$ cat config.mk
export PLATFORM = ihp-sg13g2
export DESIGN_NAME = ps2_host_tx
export DESIGN_NICKNAME = d
export VERILOG_FILES = /design/src/rtl/ps2_host_tx.sv
export SDC_FILE = /design/constraint.sdc
export NUM_CORES = 1
export LEC_CHECK = 0
export BUFFER_PORTS_ARGS = -buffer_cell sg13g2_buf_1
export CAP_MARGIN = 10
export CORE_MARGIN = 17
export CORE_UTILIZATION = 31
export DETAILED_ROUTE_END_ITERATION = 7
export REMOVE_ABC_BUFFERS = 1
export SYNTH_ARGS = -nofsm -noshare
export SYNTH_HDL_FRONTEND = slang
export SYNTH_SLANG_ARGS = --single-unit
$ cat constraint.sdc
create_clock -name clk -period 2.9 [get_ports clk]
set_input_delay 0.145 -clock clk [delete_from_list [all_inputs] [get_ports clk]]
set_output_delay 0.145 -clock clk [all_outputs]
set_load 0.01 [all_outputs]
$ cat src/rtl/ps2_host_tx.sv
// Host-to-device PS/2 transmitter: inhibit, request-to-send, clock out one
// command byte on device clock edges, then collect the device ACK.
module ps2_host_tx #(
    parameter int unsigned INHIBIT_CYCLES = 5000,
    parameter int unsigned TIMEOUT_CYCLES = 1000000
) (
    input  logic       clk,
    input  logic       reset_n,
    input  logic [7:0] tx_data,
    input  logic       tx_start,
    output logic       tx_busy,
    output logic       tx_done,
    output logic       tx_error,
    input  logic       ps2_clk_in,
    input  logic       ps2_data_in,
    output logic       ps2_clk_drive_low,
    output logic       ps2_data_drive_low
);

    localparam int unsigned INH_W = (INHIBIT_CYCLES > 1) ? $clog2(INHIBIT_CYCLES) : 1;
    localparam int unsigned TO_W  = (TIMEOUT_CYCLES > 2) ? $clog2(TIMEOUT_CYCLES) : 1;
    localparam logic [INH_W-1:0] INH_LOAD = INH_W'(INHIBIT_CYCLES - 1);
    // Reload is two short so the abort pulse lands TIMEOUT_CYCLES after the fe cycle.
    localparam logic [TO_W-1:0]  TO_LOAD  = TO_W'(TIMEOUT_CYCLES - 2);

    typedef enum logic [2:0] {
        ST_IDLE,
        ST_INHIBIT,
        ST_REQ,
        ST_SHIFT,
        ST_ACK,
        ST_WAIT_IDLE
    } state_e;

    state_e           state_q, state_d;
    logic [1:0]       clk_sync_q, clk_sync_d;
    logic [1:0]       data_sync_q, data_sync_d;
    logic             clk_prev_q, clk_prev_d;
    logic [9:0]       frame_q, frame_d;
    logic [3:0]       bit_cnt_q, bit_cnt_d;
    logic [INH_W-1:0] inh_cnt_q, inh_cnt_d;
    logic [TO_W-1:0]  to_cnt_q, to_cnt_d;
    logic             ack_q, ack_d;
    logic             busy_q, busy_d;
    logic             done_q, done_d;
    logic             err_q, err_d;
    logic             clk_low_q, clk_low_d;
    logic             data_low_q, data_low_d;

    logic clk_s_c;
    logic data_s_c;
    logic fe_c;
    logic in_frame_c;
    logic timeout_c;

    assign clk_s_c    = clk_sync_q[1];
    assign data_s_c   = data_sync_q[1];
    assign fe_c       = clk_prev_q & ~clk_s_c;
    assign in_frame_c = (state_q == ST_SHIFT) || (state_q == ST_ACK) || (state_q == ST_WAIT_IDLE);
    assign timeout_c  = in_frame_c && (to_cnt_q == '0) && !fe_c;

    // State register
    always_ff @(posedge clk or negedge reset_n) begin
        if (!reset_n) begin
            state_q <= ST_IDLE;
        end else begin
            state_q <= state_d;
        end
    end

    // Next-state logic
    always_comb begin
        state_d = state_q;
        case (state_q)
            ST_IDLE: begin
                if (tx_start) begin
                    state_d = ST_INHIBIT;
                end
            end
            ST_INHIBIT: begin
                if (inh_cnt_q == '0) begin
                    state_d = ST_REQ;
                end
            end
            ST_REQ: begin
                state_d = ST_SHIFT;
            end
            ST_SHIFT: begin
                if (fe_c && (bit_cnt_q == 4'd9)) begin
                    state_d = ST_ACK;
                end
            end
            ST_ACK: begin
                if (fe_c) begin
                    state_d = ST_WAIT_IDLE;
                end
            end
            ST_WAIT_IDLE: begin
                if (clk_s_c && data_s_c) begin
                    state_d = ST_IDLE;
                end
            end
            default: begin
                state_d = ST_IDLE;
            end
        endcase
        if (timeout_c) begin
            state_d = ST_IDLE;
        end
    end

    // Output and datapath next values; pad drives and pulses are registered
    always_comb begin
        clk_sync_d  = {clk_sync_q[0], ps2_clk_in};
        data_sync_d = {data_sync_q[0], ps2_data_in};
        clk_prev_d  = clk_s_c;
        frame_d     = frame_q;
        bit_cnt_d   = bit_cnt_q;
        inh_cnt_d   = inh_cnt_q;
        to_cnt_d    = to_cnt_q;
        ack_d       = ack_q;
        busy_d      = busy_q;
        done_d      = 1'b0;
        err_d       = 1'b0;
        clk_low_d   = clk_low_q;
        data_low_d  = data_low_q;

        if (in_frame_c) begin
            if (fe_c) begin
                to_cnt_d = TO_LOAD;
            end else if (to_cnt_q != '0) begin
                to_cnt_d = to_cnt_q - 1'b1;
            end
        end

        case (state_q)
            ST_IDLE: begin
                busy_d     = 1'b0;
                clk_low_d  = 1'b0;
                data_low_d = 1'b0;
                if (tx_start) begin
                    frame_d   = {1'b1, ~^tx_data, tx_data};
                    bit_cnt_d = '0;
                    inh_cnt_d = INH_LOAD;
                    busy_d    = 1'b1;
                    clk_low_d = 1'b1;
                end
            end
            ST_INHIBIT: begin
                clk_low_d = 1'b1;
                if (inh_cnt_q == '0) begin
                    data_low_d = 1'b1;
                end else begin
                    inh_cnt_d = inh_cnt_q - 1'b1;
                end
            end
            ST_REQ: begin
                clk_low_d  = 1'b0;
                data_low_d = 1'b1;
                bit_cnt_d  = '0;
                to_cnt_d   = TO_LOAD;
            end
            ST_SHIFT: begin
                if (fe_c) begin
                    data_low_d = ~frame_q[bit_cnt_q];
                    bit_cnt_d  = bit_cnt_q + 1'b1;
                end
            end
            ST_ACK: begin
                if (fe_c) begin
                    ack_d = ~data_s_c;
                end
            end
            ST_WAIT_IDLE: begin
                if (clk_s_c && data_s_c) begin
                    busy_d = 1'b0;
                    done_d = ack_q;
                    err_d  = ~ack_q;
                end
            end
            default: begin
                busy_d     = 1'b0;
                clk_low_d  = 1'b0;
                data_low_d = 1'b0;
            end
        endcase

        if (timeout_c) begin
            busy_d     = 1'b0;
            clk_low_d  = 1'b0;
            data_low_d = 1'b0;
            done_d     = 1'b0;
            err_d      = 1'b1;
        end
    end

    // Datapath and output registers; synchronisers reset to the idle-high line level
    always_ff @(posedge clk or negedge reset_n) begin
        if (!reset_n) begin
            clk_sync_q  <= 2'b11;
            data_sync_q <= 2'b11;
            clk_prev_q  <= 1'b1;
            frame_q     <= '0;
            bit_cnt_q   <= '0;
            inh_cnt_q   <= '0;
            to_cnt_q    <= '0;
            ack_q       <= 1'b0;
            busy_q      <= 1'b0;
            done_q      <= 1'b0;
            err_q       <= 1'b0;
            clk_low_q   <= 1'b0;
            data_low_q  <= 1'b0;
        end else begin
            clk_sync_q  <= clk_sync_d;
            data_sync_q <= data_sync_d;
            clk_prev_q  <= clk_prev_d;
            frame_q     <= frame_d;
            bit_cnt_q   <= bit_cnt_d;
            inh_cnt_q   <= inh_cnt_d;
            to_cnt_q    <= to_cnt_d;
            ack_q       <= ack_d;
            busy_q      <= busy_d;
            done_q      <= done_d;
            err_q       <= err_d;
            clk_low_q   <= clk_low_d;
            data_low_q  <= data_low_d;
        end
    end

    assign tx_busy            = busy_q;
    assign tx_done            = done_q;
    assign tx_error           = err_q;
    assign ps2_clk_drive_low  = clk_low_q;
    assign ps2_data_drive_low = data_low_q;

endmodule

==> metrics.md, run 1 <==
| Metric | Value |
|---|---|
| Worst-margin pin slew | 0.457 ns |
| Lkg Pwr | 752 nW |
| Startpoint types | register |
| Fillcell total | 1161 |
| Clk buf depth | 2 |
| Pwr Density | 284 mW/mm^2 |
| Failing checks | fanout limit |
| Post-Route Setup TNS | 0 ns |
| Post-route DRC | 0 |
| Hold WC Path Type | in -> reg |
| Synthesis-stage register bit count | 61 |
| H-tree depth | 4 |
| Initial antenna violation count | 0 |
| Die height | 170 um |
| First-pass GRT wire length | 15.5 mm |
| PostCTS Resize Cnt | 0 |
| Root Buffer | buf_4 |
| Max_slew headroom | 81.8% |
| Worst path required time | 3.11 ns |
| Period minus WS final | 1.94 ns |
| Antenna Cells | 0 |
| Via Count | 2613 |
| Die ar. | 0.0291 mm^2 |
| Largest net degree at the start of global routing | 17 |
| Total CTS buffers | 17 |
| Number of vias per cell | 6.67 |
| Initial DRC count | 165 |
| CP Class | reg -> reg |
| Routed WL per cell | 24.1 um |
| Final max-slew violation count | 0 |
| Final nets | 404 |
| Max-fanout violation count | 1 |
| Hold Vio Cnt, Final | 0 |
| Sinks on Clock Net | 61 |
| Clock-pin slew on the worst setup and hold paths | 0.03 ns |
| Mapped cell area | 0.00578 mm^2 |
| Core area | 0.0180 mm^2 |
| Status | complete, but fails checks |
| Tcrit/Tclk final | 66.9% |
| Total grt overflow | 0 |
| Ports | 18 |
| CTS tree | built |
| Metal4 Usage GRT | 0% |
| End-of-flow core utilization | 35.6% |
| DRT Wirelength | 9.43 mm |
| Post-DP HPWL | 6.96 mm |
| Drt first pass iters | 4 |
| Port Buffers | 17 |
| Tot Pwr | 1.82 mW |
| Setup crit end kind | register |
| Antenna viol nets, final | 0 |
| Crit-path max FO | 7 |
| R2R Setup Slk | 0.96 ns |
| Mapped Cells | 345 |
| GRT Util Overall | 4.71% |
| Area Overhead vs Synth | 10.7% |
| Clock latency on the worst-skew pair | 0.33 ns |
| Gpl congestion | 0.473 |
| Setup Buffers After CTS | 0 |
| Initial Util | 32.1% |
| Grt peak-use layer | Metal2 |
| Final setup vio count | 0 |
| RSZ-0062 raised after global routing | no |
| Clock skew | 0.00392 ns |
| Metal3 usage | 7.71% |
| Vias in the first global route | 2628 |
| Register area share after synthesis | 51.7% |
| Ys Warns | 1 |
| Die outline width | 170 um |
| Fmax | 0.515 GHz |
| Avg Inst Size Synth | 16.7 um^2 |
| GR Util Metal2 | 11.6% |
| Max-Cap Viols | 0 |
| Worst Path Arrival | 2.15 ns |
| Unique masters post-synth | 31 |
| Layout cell share with drive strength beyond 1 | 5.61% |
| Tap cell count | 0 |
| Top FF cell, synth | dfrbpq_1 |
| Placement row count | 35 |
| Peak VDD IR | 3930 uV |
[metrics by stage]
step	instance area, um^2	instances	hold WS, ns	setup WS [ns]
final	6390	392	0.0239	0.959
after global routing	6390	392	0.0103	0.814
after CTS	6360	390	0.00939	0.976
after detailed placement	5920	368	0.187	0.984
after global placement	5920	368	0.185	1.08
after floorplan	5630	329	0.184	1.25
[flip-flops by register name, indices dropped and copies added (netlist names), 2 cells and up]
register	count
clk_sync_q	2
inh_cnt_q	13
bit_cnt_q	4
frame_q	10
state_q	3
to_cnt_q	20
data_sync_q	2
[kinds of logic (layout without fill, tap and decap cells)]
kind of cell,after synthesis,count (layout),share of synthesized area (%)
AO/OA/AOI/OAI,107,107,18.1
buffers and inverters,35,82,4.24
AND/OR/NAND/NOR,120,120,18.8
multiplexers,15,15,5.40
flip-flops,61,61,51.7
XOR/XNOR,7,7,1.76
[report_power, final]
| group | switching [mW] | internal [mW] |
|---|---|---|
| clock | 0.232 | 0.418 |
| combinational | 0.0253 | 0.0154 |
| sequential | 0.00110 | 1.13 |
| total | 0.258 | 1.56 |
[path summary, 6_finish.rpt]
| kind | start | to | depth (start not counted) |
|---|---|---|---|
| max reg2reg | to_cnt_q[0]$_DFFE_PN0P_ | to_cnt_q[8]$_DFFE_PN0P_ | 8 |
| min reg2reg | clk_sync_q[0]$_DFF_PN1_ | clk_sync_q[1]$_DFF_PN1_ | 0 |
| max | to_cnt_q[0]$_DFFE_PN0P_ | to_cnt_q[8]$_DFFE_PN0P_ | 8 |
| min in group asynchronous | reset_n | inh_cnt_q[7]$_DFFE_PN0P_ | 1 |
| min | tx_data[3] | frame_q[3]$_DFFE_PN0P_ | 2 |
| max in group asynchronous | reset_n | to_cnt_q[16]$_DFFE_PN0P_ | 4 |
[cell usage after synthesis (all sizes together), types with 7 or more instances]
master / number / area share, %
a21o: 12 / 2.6
a21oi: 29 / 4.7
a22oi: 7 / 1.3
buf: 16 / 2.5
dfrbpq: 61 / 52
inv: 19 / 1.8
mux2: 13 / 4.1
nand2: 23 / 2.9
nand2b: 8 / 1.3
nand3: 9 / 1.4
nor2: 29 / 3.6
nor3: 13 / 2.0
nor4: 9 / 2.3
o21ai: 58 / 9.1
[area by class of cell]
type	count	area [um^2]	share of cell area, %
Inverter	19	103	1.62
Sequential cell	61	2990	46.8
Timing Repair Buffer	43	348	5.45
Multi-Input combinational cell	249	2540	39.8
Clock inverter	3	16.3	0.256
Clock buffer	17	392	6.13
[routing by layer]
| layer | part of all wire (%) | wire length [um] |
|---|---|---|
| Metal2 | 51 | 4840 |
| Metal3 | 46 | 4360 |
| Metal4 | 2.4 | 226 |
| Metal5 | 0 | 0 |
[repair_timing]
item	4_1_cts	5_1_grt
setup endpoints to repair	0	0
hold buffers	2	2
hold endpoints to repair	2	2
[worst max-delay path, stage by stage, from the launching register on]
cell	delay, ns
dfrbpq_1	0.22
nor4_2	0.26
nand4_1	0.37
or3_1	0.22
a22oi_1	0.17
buf_1	0.19
buf_1	0.18
a21o_1	0.11
a21o_1	0.10
[cells in the final DEF (no fill, tap or decap)]
cell,count
nand2b_1,8
nor3_1,13
a21oi_1,27
a221oi_1,1
nand3_1,9
a21o_1,12
and3_1,2
inv_1,22
and2_1,4
nand4_1,4
mux4_1,2
dlygate4sd3_1,4
o21ai_1,58
dfrbpq_1,61
a21oi_2,2
or3_1,2
buf_4,1
nor4_2,3
nand3b_1,4
buf_8,16
buf_1,39
mux2_1,13
nor2b_1,6
nand2_1,23
xor2_1,1
nor2_1,29
or2_1,6
xnor2_1,6
and4_1,1
nor4_1,6
a22oi_1,7
No activity file was read; power rests on OpenSTA's default activity.
==> run 2: changes to the inputs <==
clock period = 1.69 ns   (was 2.9 ns; I/O delays follow)
==> run 2 against run 1 <==
Net effect: the flow still finishes with violations (fanout limit); clock skew up 0.00097 ns; combinational power up 96%; sequential power up 71%; design area up 3.0%; global-route usage up 0.22 points; count of clock-buffer cells in the layout unchanged.
==> metrics.md, run 2 (synthesized netlist as in run 1, its figures left out) <==
| Metric | Value |
|---|---|
| Status | complete, but fails checks |
| Failing checks | fanout limit |
| Final nets | 422 (+4.5%) |
| Die height | 170 um (unchanged) |
| Worst Hold Margin | 0.0217 ns (-0.00220 ns) |
| Metal3 WL | 4.48 mm (+2.8%) |
| Crit-path max FO | 6 (-1) |
| Sinks on Clock Net | 61 (unchanged) |
| Antenna Cells | 0 (unchanged) |
| Setup crit end kind | register |
| Layout cell share with drive strength beyond 1 | 5.85% (+0.24 points) |
| Clock latency on the worst-skew pair | 0.34 ns (about the same) |
| Die ar. | 0.0291 mm^2 (unchanged) |
| Routed WL per cell | 23.4 um (-2.8%) |
| Final max-slew violation count | 0 (unchanged) |
| Root Buffer | buf_4 |
| Initial Util | 32.1% (unchanged) |
| Setup Buffers After CTS | 0 (unchanged) |
| Largest registers | to_cnt_q x20, inh_cnt_q x13, frame_q x10 |
| FF+latch area | 0.00299 mm^2 (unchanged) |
| Multi-input logic area | 0.00254 mm^2 (unchanged) |
| Pwr Density | 476 mW/mm^2 (+67%) |
| Area Overhead vs Synth | 13.9% |
| Fmax | 0.641 GHz (+25%) |
| Vias in the first global route | 2744 (+4.4%) |
| Post-DP HPWL | 7.19 mm (+3.2%) |
| GRT Util Overall | 4.93% (+0.22 points) |
| Fillcell total | 1150 (-0.95%) |
| Tcrit/Tclk final | 92.2% (+25 points) |
| H-tree depth | 4 (unchanged) |
| Gpl congestion | 0.474 (+0.30%) |
| Placement row count | 35 (unchanged) |
| Commonest non-fill, non-tap cell in the layout | dfrbpq_1 |
| CP Class | reg -> reg |
| Antenna viol nets, final | 0 (unchanged) |
| Port Buffers | 17 (unchanged) |
| Clock skew | 0.00490 ns (+0.000974 ns) |
| First-pass GRT wire length | 16.3 mm (+4.8%) |
| Clk buf depth | 2 (unchanged) |
| Max-Cap Viols | 0 (unchanged) |
| RSZ-0062 raised after global routing | no |
| Startpoint types | register |
| Initial DRC count | 170 (+3.0%) |
| Tap cell count | 0 (unchanged) |
| Most frequent cells in the layout | 61 x dfrbpq_1, 58 x o21ai_1, 49 x buf_1 |
| Final setup vio count | 0 (unchanged) |
| WL Metal2 | 4.94 mm (+2.1%) |
| Core area | 0.0180 mm^2 (unchanged) |
| DRT Wirelength | 9.59 mm (+1.7%) |
| Clock-pin slew on the worst setup and hold paths | 0.03 ns (about the same) |
| Via Count | 2620 (+0.27%) |
| Max-fanout violation count | 1 (unchanged) |
| Total grt overflow | 0 (unchanged) |
| Number of flip-flops in the largest register | 20 (unchanged) |
| Period minus WS final | 1.56 ns (-0.382 ns) |
| Worst-margin pin slew | 0.415 ns (-0.0422 ns) |
| Die outline width | 170 um (unchanged) |
| Hold WC Path Type | in -> reg |
| PostCTS Resize Cnt | 0 (unchanged) |
| Number of vias per cell | 6.39 (-4.1%) |
| Peak VDD IR | 12700 uV (+220%) |
| Initial antenna violation count | 0 (unchanged) |
| Total CTS buffers | 17 (unchanged) |
| Post-Route Setup TNS | 0 ns (unchanged) |
| Drt first pass iters | 4 (unchanged) |
| Hold Vio Cnt, Final | 0 (unchanged) |
| Post-route DRC | 0 (unchanged) |
| Worst path required time | 1.91 ns (-1.20 ns) |
| CTS tree | built |
| Max_slew headroom | 83.5% (+1.7 points) |
| Largest Register | to_cnt_q |
| Worst Path Arrival | 1.78 ns (-0.37 ns) |
| Lkg Pwr | 744 nW (-1.1%) |
| Largest net degree at the start of global routing | 17 (unchanged) |
| Ports | 18 (unchanged) |
| Metal4 Routed Length | 162 um (-28%) |
==> run 2: cell count changes in the layout (fill, tap and decap cells not counted), sizes merged <==
cell         previous run  this run
buf                    56        68
dlygate4sd3             4        10
==> run 2: layout make-up <==
cell class / count / share of cell area [%]
Sequential cell: 61 / 45.4
Clock buffer: 17 / 5.96
Multi-Input combinational cell: 249 / 38.6
Inverter: 19 / 1.57
Clock inverter: 3 / 0.248
Timing Repair Buffer: 61 / 8.16
==> run 2: power breakdown <==
| group | switching, mW | internal [mW] | total [mW] |
|---|---|---|---|
| combinational | 0.0448 | 0.0347 | 0.0796 |
| sequential | 0.00158 | 1.93 | 1.93 |
| clock | 0.401 | 0.718 | 1.12 |
==> run 2: final timing paths <==
| check | start | to | slack (ns) | cells past startpoint |
|---|---|---|---|---|
| max | to_cnt_q[14]$_DFFE_PN0P_ | to_cnt_q[8]$_DFFE_PN0P_ | 0.13 | 7 |
| min | tx_start | ps2_clk_drive_low$_DFFE_PN0P_ | 0.02 | 3 |
| max reg2reg | to_cnt_q[14]$_DFFE_PN0P_ | to_cnt_q[8]$_DFFE_PN0P_ | 0.13 | 7 |
| min reg2reg | clk_sync_q[0]$_DFF_PN1_ | clk_sync_q[1]$_DFF_PN1_ | 0.19 | 0 |
| max in group asynchronous | reset_n | frame_q[0]$_DFFE_PN0P_ | 1.15 | 3 |
| min in group asynchronous | reset_n | inh_cnt_q[0]$_DFFE_PN0P_ | 0.07 | 1 |
==> run 2: routing by layer <==
layer | GRT usage, % | up-vias | part of all wire [%]
Metal5 | 0 | - | 0
Metal4 | 0 | 0 | 1.7
Metal3 | 8.31 | 34 | 47
Metal2 | 11.8 | 1192 | 52
Metal1 | - | 1394 | -
==> run 2: critical path, stage by stage, from the launching register on <==
cell	delay, ns
dfrbpq_1	0.20
nor4_1	0.23
nand4_1	0.32
or3_1	0.20
a22oi_1	0.13
buf_1	0.16
a21o_1	0.10
a21o_1	0.10
==> run 2: stage by stage <==
stage	utilization [%]	power [mW]	worst slack, ns	instances	instance area, um^2
6_report	36.6	3.13	0.131	410	6580
5_1_grt	36.6	3.23	0.0145	410	6580
4_1_cts	36.6	3.16	0.166	410	6580
3_5_place_dp	33.4	2.02	0.181	380	6010
3_3_place_gp	33.4	2.02	0.252	380	6010
2_1_floorplan	-	1.98	0.0357	329	5630
==> run 2: what timing repair did <==
action,in CTS,in global routing
endpoints found under the hold margin,10,0
endpoints found under the setup margin,0,0
hold buffers,10,0
